Note: the PDK is modified. The flow below ran on IHP SG13G2 with a modified .lib file, in which the cells' delays, pin capacitances and power were randomly rescaled. The results are therefore not those of the original IHP SG13G2. The other PDK files (.lef, .gds, wire RC) are unchanged.

[config.mk]
export PLATFORM = ihp-sg13g2
export DESIGN_NAME = lc2k_mem_arbiter
export DESIGN_NICKNAME = d
export VERILOG_FILES = /design/src/rtl/lc2k_mem_pkg.sv /design/src/rtl/lc2k_mem_arbiter_rr_arb2.sv /design/src/rtl/lc2k_mem_arbiter.sv
export SDC_FILE = /design/constraint.sdc
export NUM_CORES = 1
export LEC_CHECK = 0
export BUFFER_PORTS_ARGS = -buffer_cell sg13g2_buf_1
export CORE_MARGIN = 20
export CORE_UTILIZATION = 50
export DETAILED_ROUTE_END_ITERATION = 6
export LIB_FILES = /design/modified/sg13g2_stdcell_typ_1p20V_25C.lib
export MAX_ROUTING_LAYER = Metal4
export PLACE_DENSITY = 0.8
export SYNTH_ARGS = -nofsm -noshare
export SYNTH_HDL_FRONTEND = slang
export SYNTH_SLANG_ARGS = --single-unit
[constraint.sdc]
create_clock -name clk -period 6.8 [get_ports clk]
set_clock_uncertainty 0.05 [all_clocks]
set_input_delay 1.02 -clock clk [delete_from_list [all_inputs] [get_ports clk]]
set_output_delay 1.02 -clock clk [all_outputs]
set_load 0.02 [all_outputs]
[src/rtl/lc2k_mem_pkg.sv]
// Shared types and constants for the LC2K data-memory arbiter.
// Default widths match the 64-word memory array.
package lc2k_mem_pkg;

    localparam int DEF_ADDR_W = 6;
    localparam int DEF_DATA_W = 32;

    typedef enum logic [1:0] {
        IDLE,
        ISSUE,
        WAIT,
        RESP
    } state_t;

    typedef logic req_id_t;

    localparam req_id_t REQ_FETCH = 1'b0;
    localparam req_id_t REQ_DATA  = 1'b1;

endpackage

[src/rtl/lc2k_mem_arbiter_rr_arb2.sv]
// Combinational two-way round-robin pick between fetch and data.
// A contested pick goes to the requester that was not granted last.
module rr_arb2
    import lc2k_mem_pkg::*;
(
    input  logic    if_req,
    input  logic    dm_req,
    input  req_id_t last_grant,
    output logic    grant_valid,
    output req_id_t grant
);

    always_comb begin
        grant_valid = if_req | dm_req;
        grant       = REQ_FETCH;
        if (if_req && dm_req) begin
            grant = ~last_grant;
        end else if (dm_req) begin
            grant = REQ_DATA;
        end
    end

endmodule

[src/rtl/lc2k_mem_arbiter.sv]
// Fetch / load-store arbiter and sequencer for the shared LC2K
// data memory: one fixed-latency access at a time, round-robin.
module lc2k_mem_arbiter
    import lc2k_mem_pkg::*;
#(
    parameter int ADDR_W      = DEF_ADDR_W,
    parameter int DATA_W      = DEF_DATA_W,
    parameter int MEM_LATENCY = 2
) (
    input  logic              clk,
    input  logic              reset,
    input  logic              if_req,
    input  logic [ADDR_W-1:0] if_addr,
    output logic [DATA_W-1:0] if_rdata,
    output logic              if_ready,
    input  logic              dm_req,
    input  logic              dm_we,
    input  logic [ADDR_W-1:0] dm_addr,
    input  logic [DATA_W-1:0] dm_wdata,
    output logic [DATA_W-1:0] dm_rdata,
    output logic              dm_ready,
    output logic              mem_en,
    output logic              mem_we,
    output logic [ADDR_W-1:0] mem_addr,
    output logic [DATA_W-1:0] mem_wdata,
    input  logic [DATA_W-1:0] mem_rdata,
    output logic              busy
);

    localparam int CNT_W = $clog2(MEM_LATENCY + 1);
    localparam logic [CNT_W-1:0] CNT_LOAD = CNT_W'(MEM_LATENCY - 1);

    state_t           state;
    state_t           state_nx;
    logic [CNT_W-1:0] cnt;
    req_id_t          last_grant;
    req_id_t          owner;
    req_id_t          grant;
    logic             grant_valid;
    logic             we_q;

    rr_arb2 u_arb (
        .if_req      (if_req),
        .dm_req      (dm_req),
        .last_grant  (last_grant),
        .grant_valid (grant_valid),
        .grant       (grant)
    );

    always_ff @(posedge clk or posedge reset) begin
        if (reset) begin
            state <= IDLE;
        end else begin
            state <= state_nx;
        end
    end

    always_comb begin
        state_nx = state;
        unique case (state)
            IDLE:    if (grant_valid) state_nx = ISSUE;
            ISSUE:   state_nx = WAIT;
            WAIT:    if (cnt == '0) state_nx = RESP;
            RESP:    state_nx = IDLE;
            default: state_nx = IDLE;
        endcase
    end

    // Outputs are registered, so each one is set on entry to its state.
    always_ff @(posedge clk or posedge reset) begin
        if (reset) begin
            cnt        <= '0;
            last_grant <= REQ_FETCH;
            owner      <= REQ_FETCH;
            we_q       <= 1'b0;
            mem_en     <= 1'b0;
            mem_we     <= 1'b0;
            mem_addr   <= '0;
            mem_wdata  <= '0;
            if_ready   <= 1'b0;
            dm_ready   <= 1'b0;
            if_rdata   <= '0;
            dm_rdata   <= '0;
            busy       <= 1'b0;
        end else begin
            mem_en   <= 1'b0;
            if_ready <= 1'b0;
            dm_ready <= 1'b0;
            busy     <= (state_nx != IDLE);
            unique case (state)
                IDLE: begin
                    if (grant_valid) begin
                        owner     <= grant;
                        mem_en    <= 1'b1;
                        mem_we    <= (grant == REQ_DATA) && dm_we;
                        we_q      <= (grant == REQ_DATA) && dm_we;
                        mem_addr  <= (grant == REQ_DATA) ? dm_addr : if_addr;
                        mem_wdata <= (grant == REQ_DATA) ? dm_wdata : '0;
                    end
                end
                ISSUE: begin
                    cnt    <= CNT_LOAD;
                    mem_we <= 1'b0;
                end
                WAIT: begin
                    if (cnt == '0) begin
                        if (owner == REQ_FETCH) begin
                            if_rdata <= mem_rdata;
                            if_ready <= 1'b1;
                        end else begin
                            if (!we_q) dm_rdata <= mem_rdata;
                            dm_ready <= 1'b1;
                        end
                    end else begin
                        cnt <= cnt - CNT_W'(1);
                    end
                end
                RESP: begin
                    last_grant <= owner;
                end
                default: ;
            endcase
        end
    end

endmodule

[ihp-sg13g2_excerpts/config.mk]
# Some lines of ihp-sg13g2/config.mk
# The design's config.mk overrides what is set with ?=.
export DONT_USE_CELLS += \
sg13g2_lgcp_1 \
sg13g2_sighold \
sg13g2_slgcp_1 \
sg13g2_dfrbp_2
export MIN_ROUTING_LAYER    ?= Metal2
export MAX_ROUTING_LAYER    ?= Metal5
[ihp-sg13g2_excerpts/tech.lef]
# Some lines of ihp-sg13g2/lef/sg13g2_tech.lef
LAYER Metal2
  TYPE ROUTING ;
  DIRECTION VERTICAL ;
  PITCH 0.48 ;
  WIDTH 0.20 ;
END Metal2
LAYER Metal3
  TYPE ROUTING ;
  DIRECTION HORIZONTAL ;
  PITCH 0.42 ;
  WIDTH 0.20 ;
END Metal3
LAYER Metal4
  TYPE ROUTING ;
  DIRECTION VERTICAL ;
  PITCH 0.48 ;
  WIDTH 0.20 ;
END Metal4
LAYER Metal5
  TYPE ROUTING ;
  DIRECTION HORIZONTAL ;
  PITCH 0.42 ;
  WIDTH 0.20 ;
END Metal5
# Some lines of ihp-sg13g2/lef/sg13g2_stdcell.lef
SITE CoreSite
  CLASS CORE ;
  SIZE 0.48 BY 3.78 ;
END CoreSite
[ihp-sg13g2_excerpts/setRC.tcl]
# Some lines of ihp-sg13g2/setRC.tcl
# Resistance in kohm and capacitance in pF, per um of wire. Final timing uses extracted values instead.
set_layer_rc -layer Metal2 -resistance 2.53519E-03 -capacitance 1.69121E-04
set_layer_rc -layer Metal3 -resistance 1.54329E-03 -capacitance 1.82832E-04
set_layer_rc -layer Metal4 -resistance 6.31424E-04 -capacitance 1.66454E-04
set_layer_rc -layer Metal5 -resistance 6.84051E-04 -capacitance 8.57431E-05
set_wire_rc -signal -resistance 2.07259E-03 -capacitance 1.73072E-04
set_wire_rc -clock -resistance 2.48603E-03 -capacitance 1.44812E-04
[ihp-sg13g2_excerpts/modified/cells.lib]
/* modified .lib (not the original values) */
/* An excerpt, not the whole library; the values are the modified ones that the flow read. Cells:
   for some kinds of gate, the type with the most instances after synthesis (run 1). Some cells of
   the worst setup path after layout (run 1) are included. Delay tables are given for some arcs of
   that path, cut to the rows and columns near its slews and loads. The other tables are samples,
   cut to their first index points. Other cells, attributes and tables are omitted. */
/* /design/modified/sg13g2_stdcell_typ_1p20V_25C.lib (modified) */
library (sg13g2_stdcell_typ_1p20V_25C) {
  delay_model : table_lookup;
  capacitive_load_unit (1,pf);
  leakage_power_unit : "1pW";
  time_unit : "1ns";
  voltage_unit : "1V";
  nom_voltage : 1.2;
  power_lut_template (POWER_7x7ds1) {
    variable_1 : input_transition_time;
    variable_2 : total_output_net_capacitance;
  }
  lu_table_template (TIMING_DELAY_7x7ds1) {
    variable_1 : input_net_transition;
    variable_2 : total_output_net_capacitance;
  }
  power_lut_template (passive_POWER_7x1ds1) {
    variable_1 : input_transition_time;
  }
  cell (sg13g2_a21oi_1) {
    area : 9.072;
    cell_leakage_power : 122.49;
    pin (Y) {
      direction : "output";
      function : "!((A1*A2)+B1)";
      timing () {
        related_pin : "A1";
        timing_sense : negative_unate;
        timing_type : combinational;
        cell_rise (TIMING_DELAY_7x7ds1) {
          index_1 ("0.0186, 0.0966, 0.174");
          index_2 ("0.001, 0.0234");
          values ( \
            "0.0830311, 0.316304", \
            "0.128587, 0.373757", \
            "0.153524, 0.42206" \
          );
        }
      }
    }
    pin (A1) {
      direction : "input";
      capacitance : 0.00337559;
    }
    pin (A2) {
      direction : "input";
      capacitance : 0.00341543;
    }
    pin (B1) {
      direction : "input";
      capacitance : 0.00322368;
    }
  }
  cell (sg13g2_and2_1) {
    area : 9.072;
    cell_leakage_power : 216.048;
    pin (X) {
      direction : "output";
      function : "(A*B)";
      timing () {
        related_pin : "A";
        timing_sense : positive_unate;
        timing_type : combinational;
        cell_rise (TIMING_DELAY_7x7ds1) {
          index_1 ("0.0186, 0.0966, 0.174");
          index_2 ("0.001, 0.0234");
          values ( \
            "0.119335, 0.243148", \
            "0.177277, 0.302841", \
            "0.2153, 0.342351" \
          );
        }
      }
    }
    pin (A) {
      direction : "input";
      capacitance : 0.00350873;
    }
    pin (B) {
      direction : "input";
      capacitance : 0.00349985;
    }
  }
  cell (sg13g2_buf_1) {
    area : 7.2576;
    cell_leakage_power : 230.563;
    pin (X) {
      direction : "output";
      function : "A";
      timing () {
        related_pin : "A";
        timing_sense : positive_unate;
        timing_type : combinational;
        cell_fall (TIMING_DELAY_7x7ds1) {
          index_1 ("0.0186, 0.0966, 0.174, 0.3294, 0.6408, 1.263");
          index_2 ("0.0234, 0.039");
          values ( \
            "0.204993, 0.271271", \
            "0.270058, 0.336461", \
            "0.310582, 0.377192", \
            "0.369719, 0.436149", \
            "0.450817, 0.517313", \
            "0.556523, 0.625436" \
          );
        }
      }
    }
    pin (A) {
      direction : "input";
      capacitance : 0.00312348;
    }
  }
  cell (sg13g2_dfrbpq_1) {
    area : 48.9888;
    cell_leakage_power : 750.459;
    pin (Q) {
      direction : "output";
      function : "IQ";
      timing () {
        related_pin : "CLK";
        timing_sense : non_unate;
        timing_type : rising_edge;
        cell_fall (TIMING_DELAY_7x7ds1) {
          index_1 ("0.0186, 0.0966");
          index_2 ("0.0234, 0.039");
          values ( \
            "0.388959, 0.45334", \
            "0.459147, 0.523782" \
          );
        }
      }
    }
    pin (CLK) {
      direction : "input";
      capacitance : 0.00340671;
      internal_power () {
        rise_power (passive_POWER_7x1ds1) {
          index_1 ("0.0186, 0.0966");
          values ( \
            "0.013919, 0.0134322" \
          );
        }
      }
    }
    pin (D) {
      direction : "input";
      capacitance : 0.00174613;
    }
    pin (RESET_B) {
      direction : "input";
      capacitance : 0.00625659;
    }
    ff (IQ,IQN) {
      clear : "RESET_B'";
      clocked_on : "CLK";
      next_state : "D";
    }
  }
  cell (sg13g2_inv_1) {
    area : 5.4432;
    cell_leakage_power : 124.116;
    pin (Y) {
      direction : "output";
      function : "!(A)";
      timing () {
        related_pin : "A";
        timing_sense : negative_unate;
        timing_type : combinational;
        cell_rise (TIMING_DELAY_7x7ds1) {
          index_1 ("0.0186, 0.0966, 0.174");
          index_2 ("0.001, 0.0234, 0.039");
          values ( \
            "0.0341374, 0.140929, 0.212707", \
            "0.0661234, 0.211449, 0.286088", \
            "0.0821024, 0.26731, 0.350653" \
          );
        }
      }
    }
    pin (A) {
      direction : "input";
      capacitance : 0.00344094;
    }
  }
  cell (sg13g2_mux2_1) {
    area : 18.144;
    cell_leakage_power : 261.119;
    pin (X) {
      direction : "output";
      function : "(!S*A0)+(S*A1)";
      timing () {
        related_pin : "A0";
        timing_sense : positive_unate;
        timing_type : combinational;
        cell_rise (TIMING_DELAY_7x7ds1) {
          index_1 ("0.0186, 0.0966, 0.174");
          index_2 ("0.001, 0.0234, 0.039");
          values ( \
            "0.087094, 0.164946, 0.213881", \
            "0.126244, 0.204463, 0.253504", \
            "0.152886, 0.232089, 0.281288" \
          );
        }
      }
      internal_power () {
        related_pin : "S";
        rise_power (POWER_7x7ds1) {
          index_1 ("0.0186, 0.0966");
          index_2 ("0.001, 0.0234, 0.039");
          values ( \
            "0.00744295, 0.00775504, 0.00777759", \
            "0.00736805, 0.00766432, 0.00771221" \
          );
        }
      }
    }
    pin (A0) {
      direction : "input";
      capacitance : 0.0030308;
    }
    pin (A1) {
      direction : "input";
      capacitance : 0.00314422;
    }
    pin (S) {
      direction : "input";
      capacitance : 0.00550484;
    }
  }
  cell (sg13g2_nand2_1) {
    area : 7.2576;
    cell_leakage_power : 155.992;
    pin (Y) {
      direction : "output";
      function : "!(A*B)";
    }
    pin (A) {
      direction : "input";
      capacitance : 0.00343426;
    }
    pin (B) {
      direction : "input";
      capacitance : 0.00354396;
    }
  }
  cell (sg13g2_nand3_1) {
    area : 9.072;
    pin (Y) {
      direction : "output";
      function : "!(A*B*C)";
      timing () {
        related_pin : "B";
        timing_sense : negative_unate;
        timing_type : combinational;
        cell_fall (TIMING_DELAY_7x7ds1) {
          index_1 ("0.0966, 0.174, 0.3294");
          index_2 ("0.0234, 0.039, 0.0648");
          values ( \
            "0.269909, 0.383007, 0.569282", \
            "0.308079, 0.423153, 0.610084", \
            "0.373318, 0.497326, 0.68956" \
          );
        }
      }
    }
    pin (A) {
      direction : "input";
      capacitance : 0.00342693;
    }
    pin (B) {
      direction : "input";
      capacitance : 0.00358129;
    }
    pin (C) {
      direction : "input";
      capacitance : 0.00354521;
    }
  }
  cell (sg13g2_nor2_1) {
    area : 7.2576;
    cell_leakage_power : 169.993;
    pin (Y) {
      direction : "output";
      function : "!(A+B)";
    }
    pin (A) {
      direction : "input";
      capacitance : 0.00349678;
    }
    pin (B) {
      direction : "input";
      capacitance : 0.00335692;
    }
  }
  cell (sg13g2_nor2_2) {
    area : 10.8864;
    pin (Y) {
      direction : "output";
      function : "!(A+B)";
      timing () {
        related_pin : "B";
        timing_sense : negative_unate;
        timing_type : combinational;
        cell_rise (TIMING_DELAY_7x7ds1) {
          index_1 ("0.0966, 0.174, 0.3294");
          index_2 ("0.001, 0.0234, 0.039");
          values ( \
            "0.0603543, 0.155893, 0.210512", \
            "0.0727108, 0.189087, 0.248537", \
            "0.0898471, 0.239846, 0.312024" \
          );
        }
      }
    }
    pin (A) {
      direction : "input";
      capacitance : 0.00667382;
    }
    pin (B) {
      direction : "input";
      capacitance : 0.00644497;
    }
  }
  cell (sg13g2_o21ai_1) {
    area : 9.072;
    cell_leakage_power : 196.292;
    pin (Y) {
      direction : "output";
      function : "!((A1+A2)*B1)";
      timing () {
        related_pin : "A2";
        timing_sense : negative_unate;
        timing_type : combinational;
        cell_rise (TIMING_DELAY_7x7ds1) {
          index_1 ("0.174, 0.3294, 0.6408");
          index_2 ("0.001, 0.0234");
          values ( \
            "0.163898, 0.43306", \
            "0.208872, 0.530753", \
            "0.275249, 0.686728" \
          );
        }
      }
      internal_power () {
        related_pin : "B1";
        rise_power (POWER_7x7ds1) {
          index_1 ("0.0186, 0.0966, 0.174");
          index_2 ("0.001, 0.0234, 0.039");
          values ( \
            "0.00193328, 0.00251954, 0.00251084", \
            "0.0017582, 0.0022501, 0.00229459", \
            "0.00192746, 0.00208497, 0.00224063" \
          );
        }
      }
    }
    pin (A1) {
      direction : "input";
      capacitance : 0.0032704;
    }
    pin (A2) {
      direction : "input";
      capacitance : 0.00324038;
    }
    pin (B1) {
      direction : "input";
      capacitance : 0.00311334;
    }
  }
  cell (sg13g2_or2_2) {
    area : 10.8864;
    cell_leakage_power : 176.525;
    pin (X) {
      direction : "output";
      function : "(A+B)";
      timing () {
        related_pin : "A";
        timing_sense : positive_unate;
        timing_type : combinational;
        cell_rise (TIMING_DELAY_7x7ds1) {
          index_1 ("0.0186, 0.0966, 0.174");
          index_2 ("0.001, 0.0468, 0.078");
          values ( \
            "0.0758982, 0.157533, 0.207299", \
            "0.123259, 0.20577, 0.255516", \
            "0.155612, 0.240566, 0.29023" \
          );
        }
      }
    }
    pin (A) {
      direction : "input";
      capacitance : 0.00255433;
    }
    pin (B) {
      direction : "input";
      capacitance : 0.00237498;
    }
  }
  cell (sg13g2_xor2_1) {
    area : 14.5152;
    cell_leakage_power : 205.147;
    pin (X) {
      direction : "output";
      function : "(A^B)";
      timing () {
        related_pin : "A";
        timing_sense : non_unate;
        timing_type : combinational;
        cell_rise (TIMING_DELAY_7x7ds1) {
          index_1 ("0.0186, 0.0966, 0.174");
          index_2 ("0.001, 0.0234, 0.039");
          values ( \
            "0.0951364, 0.308881, 0.455273", \
            "0.14149, 0.362503, 0.509372", \
            "0.169857, 0.407641, 0.555739" \
          );
        }
      }
    }
    pin (A) {
      direction : "input";
      capacitance : 0.00597508;
    }
    pin (B) {
      direction : "input";
      capacitance : 0.00534103;
    }
  }
}
The following results are with the modified .lib, not the original.
### Cells and area after synthesis (run 1), for the excerpt's cell types

Cells by type:

| library cell | count | total area (sq um) |
|---|---|---|
| dfrbpq_1 | 114 | 5584.7 |
| o21ai_1 | 78 | 707.6 |
| mux2_1 | 61 | 1106.8 |
| inv_1 | 38 | 206.8 |
| a21oi_1 | 13 | 117.9 |
| buf_1 | 11 | 79.8 |
| and2_1 | 8 | 72.6 |
| nand2_1 | 5 | 36.3 |
| nor2_1 | 5 | 36.3 |
| xor2_1 | 1 | 14.5 |
| nor2_2 | 1 | 10.9 |
| or2_2 | 1 | 10.9 |
| nand3_1 | 1 | 9.1 |
| types not in the excerpt (14) | 31 | 482.6 |
| total | 368 | 8476.8 |

### Cell delays on the worst setup path of the routed design (run 1)

Loads are pin plus wire capacitance. Wire resistance can move a delay away from a plain table lookup.

| launch | value |
|---|---|
| path type | register -> register |
| clock arrival at the launching flip-flop | 1.0246 ns |

Arcs:

| library cell | arc | edge in and out | input wire delay (ns) | input transition (ns) | output load (pF) | cell delay (ns) |
|---|---|---|---|---|---|---|
| dfrbpq_1 | CLK to Q | rise to fall | 0.0000 | 0.0729 | 0.0243 | 0.4414 |
| buf_1 | A to X | fall to fall | 0.0002 | 0.1494 | 0.0313 | 0.3311 |
| nor2_2 | B to Y | fall to rise | 0.0003 | 0.1964 | 0.0108 | 0.1284 |
| nand3_1 | B to Y | rise to fall | 0.0001 | 0.1035 | 0.0344 | 0.3528 |
| buf_1 | A to X | fall to fall | 0.0005 | 0.3764 | 0.0342 | 0.4274 |
| buf_1 | A to X | fall to fall | 0.0006 | 0.2170 | 0.0363 | 0.3817 |
| buf_1 | A to X | fall to fall | 0.0004 | 0.2260 | 0.0366 | 0.3861 |
| o21ai_1 | A2 to Y | fall to rise | 0.0008 | 0.2278 | 0.0055 | 0.2370 |

| end of the path | value |
|---|---|
| arrival time | 3.7135 ns |
| data required time | 7.4841 ns |
| slack | 3.7706 ns |

The following results are with the modified .lib, not the original.
==> metrics, run 1 <==
Sw Share 25.9%; GRT Util Overall 12.5%; n_diodes 0; largest net degree at the start of global routing 17; power share of the clock group 20.7%; PwrDens 290 mW/mm2; Most used DFF post-synth dfrbpq_1; initial core utilization 52.4%; Area contributors post-synth dfrbpq_1 66%, mux2_1 13%, o21ai_1 8.3%; post-synth top area cell dfrbpq_1; Post-CTS Setup Repair Bufs 0; Crit Path Max Fanout 8; via/cell ratio 5.77; Pre-antenna DRT Iters 4; first-pass GRT wire length 29100 um; number of antenna violations at the first check in global routing 0; Overflow after GRT 0; Max-cap violations 0; Commonest cells post-synth 114 x dfrbpq_1, 78 x o21ai_1, 61 x mux2_1; post-synthesis sequential area ratio around two thirds; Tmin final 3030 ps; number of top-level pins 188; Final Hold Viols 0; Port Buffer Count 187; row cnt 33; net switching power 0.000815 W; period utilisation layout approximately 45%; pre-CTS setup slack between 3000 and 4000 ps; die area 0.0290 mm2; critical path capture point type flop; Cell Area, Synth 0.00848 mm2; # setup viols final 0; share of layout cells above drive strength 1 11.0%; remaining antenna violation count after routing 0; Yosys Warn Count 1; Final Max Slew Viols 0; worst skew pair latency 1030 ps; post-synthesis area per instance 23.0 um2; Synth Instances 368; non-filler cells, final 638; Seq pwr share 56.9%; count leader, synth dfrbpq_1; Peak VDD IR 2880 uV; Post-CTS Resized 0; Tapcells 0; Placed Cells incl. Taps roughly 580; Fill cells just over 700; total wire length slightly below 20000 um; CP Data Required Time 7480 ps; share of the synthesized area in the top cell type 65.9%; Detailed Place HPWL 14900 um; P_leak 646 nW; DR WL/cell 30.2 um; H-tree lvl count 5; net count after synthesis around 450; Hold Path Class in -> reg; wire length on Metal4 322 um; Yosys reg bits 114; Metal3 wire length 9570 um; synthesis-to-finish area growth 27.8%; fin worst setup slack about 3800 ps; clock tree buffer depth 3; CTS sink count 114; routability cong. around 0.73; Core Box Area 0.0162 mm2; final setup TNS 0 ps; clk slew on worst S/H paths 80 ps; routed length on Metal2 9340 um; unrepaired setup endpoints after global routing no; Internal 0.00233 W; Reg2Reg Depth 7; DIE HEIGHT 170 um; Worst setup SP type flop; result of the run finished, violations left; failing checks fanout limit; hold_buf cts 0; CTS tree done; max_slew headroom 78.7%; Inserted Clock Buffers 49; Layout Nets 707; Comb pwr share 22.3%; Pwr Total ~0.0031 W; Slew @ Worst Pin 535 ps; 1st-iter DRT viols 193; hold path cells 2; DR DRC count 0; fmax 330 MHz; arrival time worst endpoint 3710 ps; Die W 170 um; Unique masters post-synth 27; max-fanout violation count 1; Setup CP Type reg -> reg; Vias ~3700; vias in the first global route 4030; root buf cell buf_4
[power groups by stage]
stage | clock [W] | sequential, W | combinational, W
final | 0.000651 | 0.00179 | 0.000702
after floorplan | 0 | 0.00196 | 0.000316
after global routing | 0.000695 | 0.00181 | 0.000761
after detailed placement | 0 | 0.00181 | 0.000707
after CTS | 0.000654 | 0.00179 | 0.000713
after global placement | 0 | 0.00181 | 0.000689
[worst max-delay path: stages (launching register included)]
cell	delay, ps
dfrbpq_1	440
buf_1	330
nor2_2	130
nand3_1	350
buf_1	430
buf_1	380
buf_1	390
o21ai_1	240
[worst paths after layout]
path,start,to,slack [ps]
min in group asynchronous,reset,dm_rdata[30],1010
max,state[0],mem_wdata[3],3770
max in group asynchronous,reset,mem_addr[2],4310
min,mem_rdata[0],dm_rdata[0],240
max reg2reg,state[0],mem_wdata[3],3770
min reg2reg,dm_rdata[1],dm_rdata[1],500
[cells in the final DEF (no fill, tap or decap)]
| master | Yosys | routed |
|---|---|---|
| a221oi_1 | 6 | 6 |
| nor4_2 | 1 | 1 |
| buf_4 | 3 | 33 |
| nor2_2 | 1 | 1 |
| mux2_1 | 61 | 61 |
| nand2b_2 | 1 | 1 |
| buf_1 | 11 | 230 |
| dfrbpq_1 | 114 | 114 |
| mux2_2 | 3 | 3 |
| nand3_1 | 1 | 1 |
| or2_2 | 1 | 1 |
| buf_2 | 4 | 14 |
| o21ai_1 | 78 | 78 |
| a22oi_1 | 1 | 1 |
| nor3_1 | 1 | 1 |
| a21oi_1 | 13 | 13 |
| nor4_1 | 1 | 1 |
| nand4_1 | 2 | 2 |
| nor2b_1 | 2 | 2 |
| nand2_1 | 5 | 5 |
| buf_8 | 4 | 16 |
| xor2_1 | 1 | 1 |
| inv_1 | 38 | 38 |
| or2_1 | 1 | 1 |
| nor2_1 | 5 | 5 |
| and2_1 | 8 | 8 |
[routing by layer]
layer	vias to the layer above	global-route usage, %	part of all wire [%]
Metal4	0	0.0477	1.7
Metal2	1731	21.2	49
Metal5	-	-	0
Metal1	1888	-	-
Metal3	64	15.4	50
[state kept, by name, indices dropped and copies added (netlist names)]
signal,count
busy,1
cnt,2
dm_rdata,32
dm_ready,1
if_rdata,32
if_ready,1
last_grant,1
mem_addr,6
mem_en,1
mem_wdata,32
mem_we,1
owner,1
state,2
we_q,1
[metrics by stage]
step	hold WS [ps]	utilization (%)	area [um2]
floorplan	464	-	8480
global placement	464	60.9	9850
detailed placement	468	60.9	9850
CTS	216	67.0	10800
global route	166	67.0	10800
finish	242	67.0	10800
[final cells by class]
type | instances | area (um2) | share of cell area [%]
Sequential cell | 114 | 5580 | 51.6
Multi-Input combinational cell | 193 | 2390 | 22.0
Timing Repair Buffer | 230 | 1670 | 15.4
Clock buffer | 63 | 983 | 9.08
Inverter | 38 | 207 | 1.91
[cell families (layout without fill, tap and decap cells)]
kind of cell | Yosys count | count (layout) | share of synthesized area, %
flops | 114 | 114 | 65.9
compound gates | 98 | 98 | 10.9
mux | 64 | 64 | 13.8
buf+inv | 61 | 331 | 5.97
simple gates | 30 | 30 | 3.32
xor+xnor | 1 | 1 | 0.171
Note: power is estimated with default switching activity, not from simulation.
==> run 2: changes to the inputs <==
Settings changed: CORE_UTILIZATION 50 to 45, PLACE_DENSITY 0.8 to 0.76.
Clock period 6.8 ns to 2.5 ns, I/O delays scaled along.
The following results are with the modified .lib, not the original.
==> metrics, run 2 (synthesis results as in run 1) <==
worst skew pair latency approximately 1000 ps; GRT Util Overall 13.6%; leading cell type in the layout, fill and taps excluded buf_1; P_leak 764 nW; root buf cell buf_4; Port Buffer Count 187; max-fanout violation count 1; Vias 4159; routability cong. 0.752; Tapcells 0; CP most frequent cell buf_1; worst reg2reg endpoint mem_wdata[9]; Crit Path Max Fanout 8; DIE HEIGHT approximately 180 um; CP top delay family buffers and inverters; Overflow after GRT 0; Post-CTS Setup Repair Bufs 0; number of top-level pins 188; Hold Path Class in -> reg; # setup viols final 0; clk slew on worst S/H paths 80 ps; biggest regs dm_rdata (32), if_rdata (32), mem_wdata (32); CP Data Required Time 3170 ps; vias in the first global route 4416; Core Box Area ~0.018 mm2; CTS sink count 114; Fill cells between 700 and 800; critical path capture point type flop; Pre-antenna DRT Iters 4; Tmin final 2310 ps; fin util 67.8%; hold path cells 4; clock tree buffer depth 3; synthesis-to-finish area growth 44.8%; initial core utilization 46.8%; die area 0.0314 mm2; most frequent cells in the layout 224 x buf_1, 114 x dfrbpq_1, 79 x dlygate4sd3_1, 78 x o21ai_1, 61 x mux2_1; Detailed Place HPWL 15600 um; via/cell ratio between 5 and 6; CTS tree done; Reg2Reg Depth 5; DR WL/cell 31.2 um; unrepaired setup endpoints after global routing no; Worst setup SP type flop; Setup CP Type reg -> reg; worst path bufs/invs 2; Min-Delay Endpoint mem_addr[2]; max_slew headroom 79.0%; largest net degree at the start of global routing 17; Final Hold Viols 0; n_diodes 0; first-pass GRT wire length 34000 um; total wire length around 23000 um; failing checks fanout limit; 1st-iter DRT viols 221; R2R setup slack 190 ps; Critical-path top delay cell dfrbpq_1; Peak VDD IR 5310 uV; Layout Nets approximately 800; fmax around 430 MHz; DR DRC count 0; worst hold start dm_addr[2]; number of antenna violations at the first check in global routing 0; Inserted Clock Buffers around 50; hold_ws 43.8 ps; share of layout cells above drive strength 1 about 12%; period utilisation layout slightly above 90%; PwrDens 711 mW/mm2; Max-cap violations 0; remaining antenna violation count after routing 0; Final Max Slew Viols 0; worst-path cell chain nor2_2 > nand3_1 > buf_1 > buf_1 > o21ai_1; Reg2Reg Launch Point state[0]; row cnt 35; CP peak stage delay between 500 and 600 ps; final setup TNS 0 ps; Die W 177 um; result of the run finished, violations left; arrival time worst endpoint 2980 ps; H-tree lvl count 5; Slew @ Worst Pin 527 ps
## run 2: tightest hold or removal path: cells and delay by family
| kind | cells | cell delay, ps |
|---|---|---|
| and+or+nand+nor | 1 | 160 |
| AOI/OAI and AO/OA | 2 | 400 |
| buffers and inverters | 1 | 110 |
## run 2: metal layers
metal | routed length (um) | global-route usage (%)
Metal2 | 11700 | 25.0
Metal3 | 10300 | 15.1
Metal4 | 826 | 0.334
Metal5 | 0 | -
## run 2: timing repair
action	4_1_cts	5_1_grt
endpoints found under the hold margin	105	1
gates resized for setup	0	2
hold buffers	78	1
setup endpoints to repair	0	2
## run 2: worst max path at each step
stage,startpoint,end,slack [ps],cells after the start
finish,state[0],mem_wdata[9],190,5
CTS,state[0],mem_we,90,5
global placement,dm_req,mem_wdata[11],300,5
floorplan,state[1],if_rdata[10],410,5
global route,state[0],mem_wdata[9],20,5
detailed placement,dm_req,mem_wdata[14],210,5
## run 2: power by group
group | total, W | internal [W] | switching, W
Combinational | 0.00208 | 0.000825 | 0.00125
Clock | 0.00176 | 0.00109 | 0.000677
Sequential | 0.00488 | 0.00452 | 0.000360
Total | 0.00872 | 0.00643 | 0.00229
## run 2: per-stage QoR
stage / power (W) / area [um2] / std cells / worst slack, ps
floorplan: 0.00614 / 8480 / 368 / 405
global placement: 0.00681 / 10000 / 588 / 295
detailed placement: 0.00690 / 10000 / 588 / 205
CTS: 0.00870 / 12300 / 729 / 88.5
global route: 0.00906 / 12300 / 730 / 17.6
finish: 0.00872 / 12300 / 730 / 189
## run 2: final cells by class
class | instances | area, um2 | share of cell area (%)
flip-flops and latches | 114 | 5580 | 45.5
clock buffers | 63 | 983 | 8.01
repair buffers | 322 | 3110 | 25.3
inverters | 38 | 212 | 1.73
multi-input cells | 193 | 2390 | 19.4
==> run 3: changes to the inputs <==
Settings changed: ABC_AREA set to 1, PLACE_DENSITY 0.76 to 0.79, SLEW_MARGIN set to 20.
The following results are with the modified .lib, not the original.
==> metrics, run 3 <==
share of layout cells above drive strength 1 9.92%; 1st-iter DRT viols about 250; clk slew on worst S/H paths 80 ps; Pre-antenna DRT Iters 4; Area contributors post-synth dfrbpq_1 66%, nand2_1 21%, o21ai_1 3.5%; fin util slightly below 70%; Critical-path top delay cell dlygate4sd3_1; Cell Area, Synth 0.00850 mm2; pre-CTS setup slack 245 ps; CTS sink count 114; DIE HEIGHT 177 um; share of the synthesized area in the top cell type around 66%; critical path capture point type flop; remaining antenna violation count after routing 0; Worst setup SP type input pin; final setup TNS 0 ps; post-synthesis sequential area ratio 65.7%; worst path bufs/invs 3; total wire length 22400 um; Hold Path Class in -> reg; Reg2Reg Depth 6; non-filler cells, final 867; H-tree lvl count 5; CP Data Required Time 3240 ps; GRT Util Overall 13.4%; failing checks fanout limit; Setup CP Type in -> reg; first-pass GRT wire length 34200 um; Crit Path Max Fanout 8; clock tree buffer depth 3; Post-CTS Resized 0; Yosys reg bits between 100 and 150; Most used DFF post-synth dfrbpq_1; DR DRC count 0; CP most frequent cell dlygate4sd3_1; Final Hold Viols 0; vias in the first global route 4750; Tapcells 0; Die W 177 um; CP peak stage delay 790 ps; routed length on Metal2 13700 um; Overflow after GRT 0; root buf cell buf_4; worst hold start dm_wdata[20]; leading cell type in the layout, fill and taps excluded nand2_1; most frequent cells in the layout 249 x nand2_1, 232 x buf_1, 114 x dfrbpq_1, 81 x dlygate4sd3_1, 40 x inv_1; PwrDens 694 mW/mm2; CTS tree done; R2R setup slack 220 ps; Yosys Warn Count 1; Placed Cells incl. Taps 721; via/cell ratio 5.35; Unique masters post-synth 17; largest net degree at the start of global routing 17; row cnt 35; Synth Instances 495; routability cong. about 0.70; Tmin final 2290 ps; DR WL/cell 25.8 um; result of the run finished, violations left; max-fanout violation count 1; Metal3 wire length 8200 um; # setup viols final 0; Core Box Area 0.0182 mm2; post-synthesis area per instance 17.2 um2; Min-Delay Endpoint mem_wdata[20]; hold path cells 4; count leader, synth nand2_1; worst reg2reg endpoint if_rdata[30]; number of antenna violations at the first check in global routing 0; arrival time worst endpoint about 3000 ps; post-synth top area cell dfrbpq_1; Detailed Place HPWL 16000 um; Port Buffer Count approximately 190; biggest regs dm_rdata (32), if_rdata (32), mem_wdata (32); Inserted Clock Buffers 49; wire length on Metal4 about 470 um; Commonest cells post-synth 249 x nand2_1, 114 x dfrbpq_1, 41 x inv_1; Final Max Slew Viols 0; worst-path cell chain dlygate4sd3_1 > buf_1 > nor2_1 > dlygate4sd3_1 > nor3_1 > nand3_1 > nand2_1; Peak VDD IR 24700 uV; Max-cap violations 0; number of top-level pins 188; cell area after layout 0.0125 mm2; unrepaired setup endpoints after global routing no; Reg2Reg Launch Point state[1]; Slew @ Worst Pin 523 ps; fin worst setup slack 214 ps; period utilisation layout 91.5%; n_diodes 0; P_leak 732 nW; initial core utilization 46.8%; die area 0.0315 mm2; fmax 437 MHz; net count after synthesis 576; Post-DP Area 0.0102 mm2; CP top delay family buffers and inverters; max_slew headroom 79.1%; worst skew pair latency 1010 ps; Layout Nets 936; Vias roughly 4600; synthesis-to-finish area growth 47.1%
==> run 3: cell count changes in the layout (fill, tap and decap cells not counted), sizes merged, moves of 7 or more <==
cell / before / now
nand3b: 0 / 7
nand3: 1 / 8
o21ai: 78 / 33
nand2: 5 / 251
and2: 8 / 0
mux2: 64 / 0
a21oi: 13 / 0
==> run 3: worst max path at each step <==
stage | from | depth (start not counted) | slack [ps] | to
6_report | dm_req | 7 | 210 | mem_addr[3]
5_1_grt | state[1] | 6 | 30 | if_rdata[30]
4_1_cts | state[1] | 6 | 170 | if_rdata[30]
3_5_place_dp | state[1] | 6 | 250 | if_rdata[30]
3_3_place_gp | dm_req | 6 | 350 | mem_wdata[2]
2_1_floorplan | reset | 1 | 490 | busy
==> run 3: per-stage QoR <==
stage	total power, W	hold WS, ps
6_report	0.00868	315
4_1_cts	0.00868	287
5_1_grt	0.00905	286
3_5_place_dp	0.00688	459
2_1_floorplan	0.00603	463
3_3_place_gp	0.00680	453
==> run 3: area by class of cell <==
class                           count  area [um2]
Timing Repair Buffer              329        3230
Fill cell                         878        5660
Clock buffer                       63         983
Inverter                           42         236
Multi-Input combinational cell    319        2470
Sequential cell                   114        5580
==> run 3: report_power, final <==
group / switching, W / internal, W / total [W]
Combinational: 0.00140 / 0.000650 / 0.00205
Clock: 0.000659 / 0.00108 / 0.00174
Sequential: 0.000332 / 0.00455 / 0.00489
==> run 3: repair_timing <==
action,4_1_cts,5_1_grt
hold endpoints to repair,107,0
hold buffers,81,0
setup endpoints to repair,0,2
setup buffers,0,2
==> run 3: worst min-delay path, stage by stage <==
cell and delay [ps]:
dlygate4sd3_1 690, buf_1 160, nand2_1 50, nand2_1 50
==> run 3: metal layers <==
metal | GRT usage [%] | vias up | part of all wire, %
Metal1 | - | 2343 | -
Metal3 | 12.2 | 96 | 37
Metal5 | - | - | 0
Metal2 | 28.1 | 2198 | 61
Metal4 | 0.145 | 0 | 2.1
==> run 3: kinds of logic after synthesis <==
logic type	share of synthesized area [%]
simple gates	25.5
buf+inv	5.25
flops	65.7
compound gates	3.52
